File: src/rtl/sdf_bf2_stage.sv
// Radix-2 single-path delay-feedback butterfly stage, 16 lanes wide.
// Drives and consumes an external free-running delay buffer of DEPTH/16 cycles.
module sdf_bf2_stage #(
    parameter int unsigned DEPTH = 256,
    parameter int unsigned WIDTH = 10
) (
    input  logic                    clk,
    input  logic                    rstn,
    input  logic                    din_valid,
    input  logic signed [WIDTH-1:0] di_re    [0:15],
    input  logic signed [WIDTH-1:0] di_im    [0:15],
    output logic signed [WIDTH:0]   db_di_re [0:15],
    output logic signed [WIDTH:0]   db_di_im [0:15],
    input  logic signed [WIDTH:0]   db_do_re [0:15],
    input  logic signed [WIDTH:0]   db_do_im [0:15],
    output logic                    do_valid,
    output logic signed [WIDTH:0]   do_re    [0:15],
    output logic signed [WIDTH:0]   do_im    [0:15],
    output logic                    err
);

    localparam int unsigned D  = DEPTH / 16;
    localparam int unsigned CW = (D > 1) ? $clog2(D) : 1;
    localparam logic [CW-1:0] CntLast = CW'(D - 1);

    typedef enum logic [1:0] {StIdle, StFill, StBfly, StDrain} state_e;

    state_e                 state_q, state_d;
    logic [CW-1:0]          cnt_q, cnt_d;
    logic                   pending_q, pending_d;
    logic                   err_q, err_d;
    logic                   do_valid_q, do_valid_d;
    logic signed [WIDTH:0]  do_re_q [0:15];
    logic signed [WIDTH:0]  do_im_q [0:15];
    logic signed [WIDTH:0]  do_re_d [0:15];
    logic signed [WIDTH:0]  do_im_d [0:15];
    logic signed [WIDTH:0]  di_ext_re [0:15];
    logic signed [WIDTH:0]  di_ext_im [0:15];
    logic                   cnt_last;

    assign cnt_last = (cnt_q == CntLast);

    // Control: din_valid only steers the FSM on frame boundaries; elsewhere it is a
    // protocol check.
    always_comb begin
        state_d   = state_q;
        cnt_d     = cnt_q;
        pending_d = pending_q;
        err_d     = err_q;
        unique case (state_q)
            StIdle: begin
                if (din_valid) begin
                    state_d = StFill;
                    cnt_d   = '0;
                end
            end
            StFill: begin
                if (!din_valid) err_d = 1'b1;
                if (cnt_last) begin
                    state_d = StBfly;
                    cnt_d   = '0;
                end else begin
                    cnt_d = cnt_q + 1'b1;
                end
            end
            StBfly: begin
                if (cnt_last) begin
                    pending_d = 1'b1;
                    cnt_d     = '0;
                    state_d   = din_valid ? StFill : StDrain;
                end else begin
                    if (!din_valid) err_d = 1'b1;
                    cnt_d = cnt_q + 1'b1;
                end
            end
            StDrain: begin
                if (cnt_last) begin
                    pending_d = 1'b0;
                    cnt_d     = '0;
                    state_d   = din_valid ? StFill : StIdle;
                end else begin
                    if (din_valid) err_d = 1'b1;
                    cnt_d = cnt_q + 1'b1;
                end
            end
            default: state_d = StIdle;
        endcase
    end

    always_comb begin
        for (int k = 0; k < 16; k++) begin
            di_ext_re[k] = {di_re[k][WIDTH-1], di_re[k]};
            di_ext_im[k] = {di_im[k][WIDTH-1], di_im[k]};
        end
    end

    // Datapath: FILL stores x[n], BFLY emits the sum and stores the difference,
    // DRAIN flushes the stored differences once input has stopped.
    always_comb begin
        do_valid_d = 1'b0;
        for (int k = 0; k < 16; k++) begin
            db_di_re[k] = '0;
            db_di_im[k] = '0;
            do_re_d[k]  = do_re_q[k];
            do_im_d[k]  = do_im_q[k];
            unique case (state_q)
                StFill: begin
                    db_di_re[k] = di_ext_re[k];
                    db_di_im[k] = di_ext_im[k];
                    do_re_d[k]  = db_do_re[k];
                    do_im_d[k]  = db_do_im[k];
                end
                StBfly: begin
                    db_di_re[k] = db_do_re[k] - di_ext_re[k];
                    db_di_im[k] = db_do_im[k] - di_ext_im[k];
                    do_re_d[k]  = db_do_re[k] + di_ext_re[k];
                    do_im_d[k]  = db_do_im[k] + di_ext_im[k];
                end
                StDrain: begin
                    do_re_d[k] = db_do_re[k];
                    do_im_d[k] = db_do_im[k];
                end
                default: ;
            endcase
        end
        unique case (state_q)
            StFill:  do_valid_d = pending_q;
            StBfly:  do_valid_d = 1'b1;
            StDrain: do_valid_d = 1'b1;
            default: do_valid_d = 1'b0;
        endcase
    end

    always_ff @(posedge clk or negedge rstn) begin
        if (!rstn) begin
            state_q    <= StIdle;
            cnt_q      <= '0;
            pending_q  <= 1'b0;
            err_q      <= 1'b0;
            do_valid_q <= 1'b0;
            do_re_q    <= '{default: '0};
            do_im_q    <= '{default: '0};
        end else begin
            state_q    <= state_d;
            cnt_q      <= cnt_d;
            pending_q  <= pending_d;
            err_q      <= err_d;
            do_valid_q <= do_valid_d;
            do_re_q    <= do_re_d;
            do_im_q    <= do_im_d;
        end
    end

    assign do_valid = do_valid_q;
    assign do_re    = do_re_q;
    assign do_im    = do_im_q;
    assign err      = err_q;

endmodule

File: config.mk
export PLATFORM = asap7
export DESIGN_NAME = sdf_bf2_stage
export DESIGN_NICKNAME = d
export VERILOG_FILES = /design/src/rtl/sdf_bf2_stage.sv
export SDC_FILE = /design/constraint.sdc
export NUM_CORES = 2
export LEC_CHECK = 0
export BUFFER_PORTS_ARGS = -buffer_cell BUFx2_ASAP7_75t_R
export CORE_MARGIN = 1
export CORE_UTILIZATION = 40
export CORNER = BC
export CTS_CLUSTER_DIAMETER = 5
export CTS_CLUSTER_SIZE = 28
export DETAILED_ROUTE_END_ITERATION = 8
export SLEW_MARGIN = 20
export SYNTH_ARGS = -nofsm -noshare
export SYNTH_HDL_FRONTEND = slang
export SYNTH_SLANG_ARGS = --single-unit
File: constraint.sdc
# times in ps, capacitances in fF
create_clock -name clk -period 667 [get_ports clk]
set_input_delay 33.35 -clock clk [delete_from_list [all_inputs] [get_ports clk]]
set_output_delay 33.35 -clock clk [all_outputs]
set_load 2 [all_outputs]
After elaboration in Yosys (flattened, before gate mapping)
Index checks and enable logic that the tools add are counted.
Storage, ports and cells
  register bits after elaboration: 361
  output and inout port bits: 706
Operators by class
  reduce and logical (&&, ||, !) cells: 10
  muxes and demuxes: 83
  $add $sub $neg: 65
  equality and inequality tests: 11
Operators with widths (count)
  $pmux W11 S2: 64
  $add A11 B10 Y11: 32
  $sub A11 B10 Y11: 32
  $ne A2 B2 Y1 const B: 7
  $mux W2: 5
  $mux W4: 2
  $pmux W2 S4: 1
  $pmux W4 S2: 1
  $reduce_and A4 Y1: 2
  $mux W1: 7
  $add A4 B1 Y4 const B: 1
  $eq A2 B2 Y1 const B: 2
  $eq A4 B4 Y1 const B: 1
  $pmux W1 S2: 2
  $reduce_bool A2 Y1: 2
  $reduce_or A2 Y1: 2
  $pmux W1 S3: 1
  $reduce_and A3 Y1: 1
  $reduce_bool A3 Y1: 1
  $reduce_or A3 Y1: 1
  $eq A2 B1 Y1 const B: 1
  $logic_not A2 Y1: 1

Logic depth before layout (Yosys ltp)
  word-level depth: 3
  depth in mapped cells: 12
  mapped depth without buffers: 11

Worst setup path before layout
No wires, ideal clock.
  kind: input port to output port
  start point: in db_do_re[99] in the netlist's numbering
  end point: out db_di_re[109] in the netlist's numbering
  data arrival time: 261.2 ps
  data required time: 633.6 ps
  slack: 372.4 ps
  stages on the path: 11
  cells stage by stage: BUFx2 INVx1 AND2x2 FAx1 MAJx2 MAJx2 AO222x2 MAJx2 MAJx2 XOR2x2 AO22x1
RTL lines
  start, declared: RTL line 14  | input logic signed [WIDTH:0] db_do_re [0:15],
  end, declared: RTL line 12  | output logic signed [WIDTH:0] db_di_re [0:15],

==> results.toml <==
[cells_and_area]
ff_latch_area_um2 = 137
fill_cells = 10781
n_antenna_cell = 0
drive_gt1_share_pct = 57.2
multi_input_area_um2 = 592
final_nets = 10166
finalNonFillerCells = 9932
area_delta_synth_final_pct = 31.1

[timing]
fin_ws_ps = 18.0
period_share_pct = 97.3
tightest_slew_ps = 302
holdWs_ps = 13.5
finClkSkew_ps = 8.99
period_needed_ps = 649
rsz0062_at_grt = "no"
hold_violations = 0
tns_ps = 0
fmax_ghz = 1.54
max_slew_margin_pct = 5.78
maxSlewViolCount = 0
setup_viol = 0

[global_route]
grt_pass1_wl_mm = 41.7
grt_pass1_vias = 69209
grt_overflow = 0
grt_use_total_pct = 15.2
grt_max_degree = 125

[hold_path]
min_path_type = "input port to asynchronous set/reset pin"

[clocking]
clk_pin_slew_ps = 8
cts_setup_buffers = 0
ctsHtreeMaxLevel = 3
cts_tree = "built"
root_buffer = "BUFx16f"
cts.sinks = 361
clk_latency_ps = 81
cts_buffers = 107
clk_path_buf_depth = 3

[synth]
yosysUniqueCellTypes = 49
synth_seq_cells = 361
synthTopCellsByCount = "INVx1, XNOR2x2, BUFx2"
synth-seq-area-share_pct = 16.9
synth.area.top_cells = "DFFASRHQNx1, XNOR2x2, MAJx2, AO22x1, XOR2x2"
synth_top_area_share_pct = 16.9
synth_most_common_cell = "INVx1"
ys.flop_type = "DFFASRHQNx1"
synth_largest_area_cell = "DFFASRHQNx1"
syn_avg_cell_area_um2 = 0.120
yosysWarningCount = 1
syn_inst = 6737
async_reset_ff_share_pct = 100
syn_area_um2 = 810

[route]
wl_m4_mm = 4.18
drt_pass1_iterations = 6
drt-initial-drc-count = 1621
ant_nets = 0
via_count = 77792
wire_per_inst_um = 2.94
viasPerCell = 7.83
drc = 0
m3_length_mm = 13.6
wl_m2_mm = 9.78
postRouteWirelength_mm = 29.2

[floorplanning]
ioPinCount = 1381
die_w_um = 47
coreArea_mm2 = 0.00201
rows = 166
die_h_um = 47
dieArea_mm2 = 0.00221
start_util_pct = 40.2

[placement]
port_buffers = 1380
gp_congestion = 0.633
dp_slack_ps = 218
dp_cells = 8374
place_hpwl_mm = 22.1

[critical_path]
critPathMaxFanout = 110
setup.worst_path.class = "flop to output port"
end_kind = "output port"
required_ps = 634
cp-start-kind = "flop"
crit_arrival_ps = 616

[status]
outcome = "complete, no violations"

[power_and_ir_drop]
p_leak_nw = 682
ir_drop_mv = 4.29
power.density_mw_per_mm2 = 9600

[job]
maxCapViolations = 0
## critical path, cell delays in order (launching register included)
cell and delay [ps]:
DFFASRHQNx1 41, BUFx6f 33, INVx4 57, AND2x6 50, BUFx16f 22, BUFx16f 35, AO32x1 62, BUFx2 18
## repair_timing
action                                  4_1_cts  5_1_grt
endpoints found under the setup margin        0        1
hold buffers                               1357        0
endpoints found under the hold margin       439        0
## power by group
group          leakage, nW  switching [mW]  internal [mW]
Combinational          580            2.79           2.66
Clock                 59.1           0.701           2.48
Sequential            42.8           0.195           1.36
## cell families after synthesis
family	after synthesis	synth area share (%)
AOI/OAI and AO/OA	1777	27.1
and+or+nand+nor	1736	19.8
buffers and inverters	1462	10.0
xor gates and xnor gates	826	16.4
adders and majority gates	574	9.87
DFF	361	16.9
other	1	0.00540
## per-layer routing
layer / vias to the layer above / share of wire, % / track usage (%)
M6: 8 / 0.14 / 0.195
M5: 10 / 5.5 / 5.15
M7: - / 0.010 / 0
M1: 27986 / - / -
M3: 5954 / 47 / 30.0
M4: 1084 / 14 / 6.60
M2: 42750 / 33 / 32.5
## through the flow
stage	total power [mW]	utilization (%)	area, um^2
after floorplan	5.03	-	826
after global placement	6.51	44.8	902
after detailed placement	6.53	44.8	902
after CTS	10.1	52.7	1060
after global routing	10.5	52.7	1060
final	10.2	52.7	1060
## layout by cell type (no fill, tap or decap), types with 298 or more instances in the layout
cell	n
AO21x1	510
TIEHIx1	361
AND2x2	457
NAND2x1	298
MAJx2	510
XNOR2x2	541
DFFASRHQNx1	361
AO22x1	390
BUFx2	2740
INVx1	903
## area by class of cell
| type | instances | share of cell area, % |
|---|---|---|
| Tie cell | 361 | 1.49 |
| Inverter | 907 | 3.75 |
| Tap cell | 416 | 1.14 |
| Timing Repair Buffer | 2776 | 19.4 |
| Multi-Input combinational cell | 4913 | 55.8 |
| Clock inverter | 49 | 0.471 |
| Clock buffer | 149 | 5.11 |
| Sequential cell | 361 | 12.9 |
## registers in the layout (all words and copies together) (netlist names)
name	flops
do_im	176
do_re	176
cnt_q	4
state_q	2
do_valid	1
err	1
pending_q	1
## worst paths after layout
path                       slack [ps]            to  startpoint  cells past startpoint
setup / recovery                   18  db_di_re[16]  state_q[0]                      7
hold / removal                     14    do_re[152]        rstn                      5
setup reg to reg                  210    do_im[104]  state_q[0]                      8
hold reg to reg                    41      do_valid   pending_q                      1
max in group asynchronous         542    do_re[167]        rstn                      5
min in group clk                   16    do_im[123]  di_im[112]                      5
(Power assumes the default switching activity.)
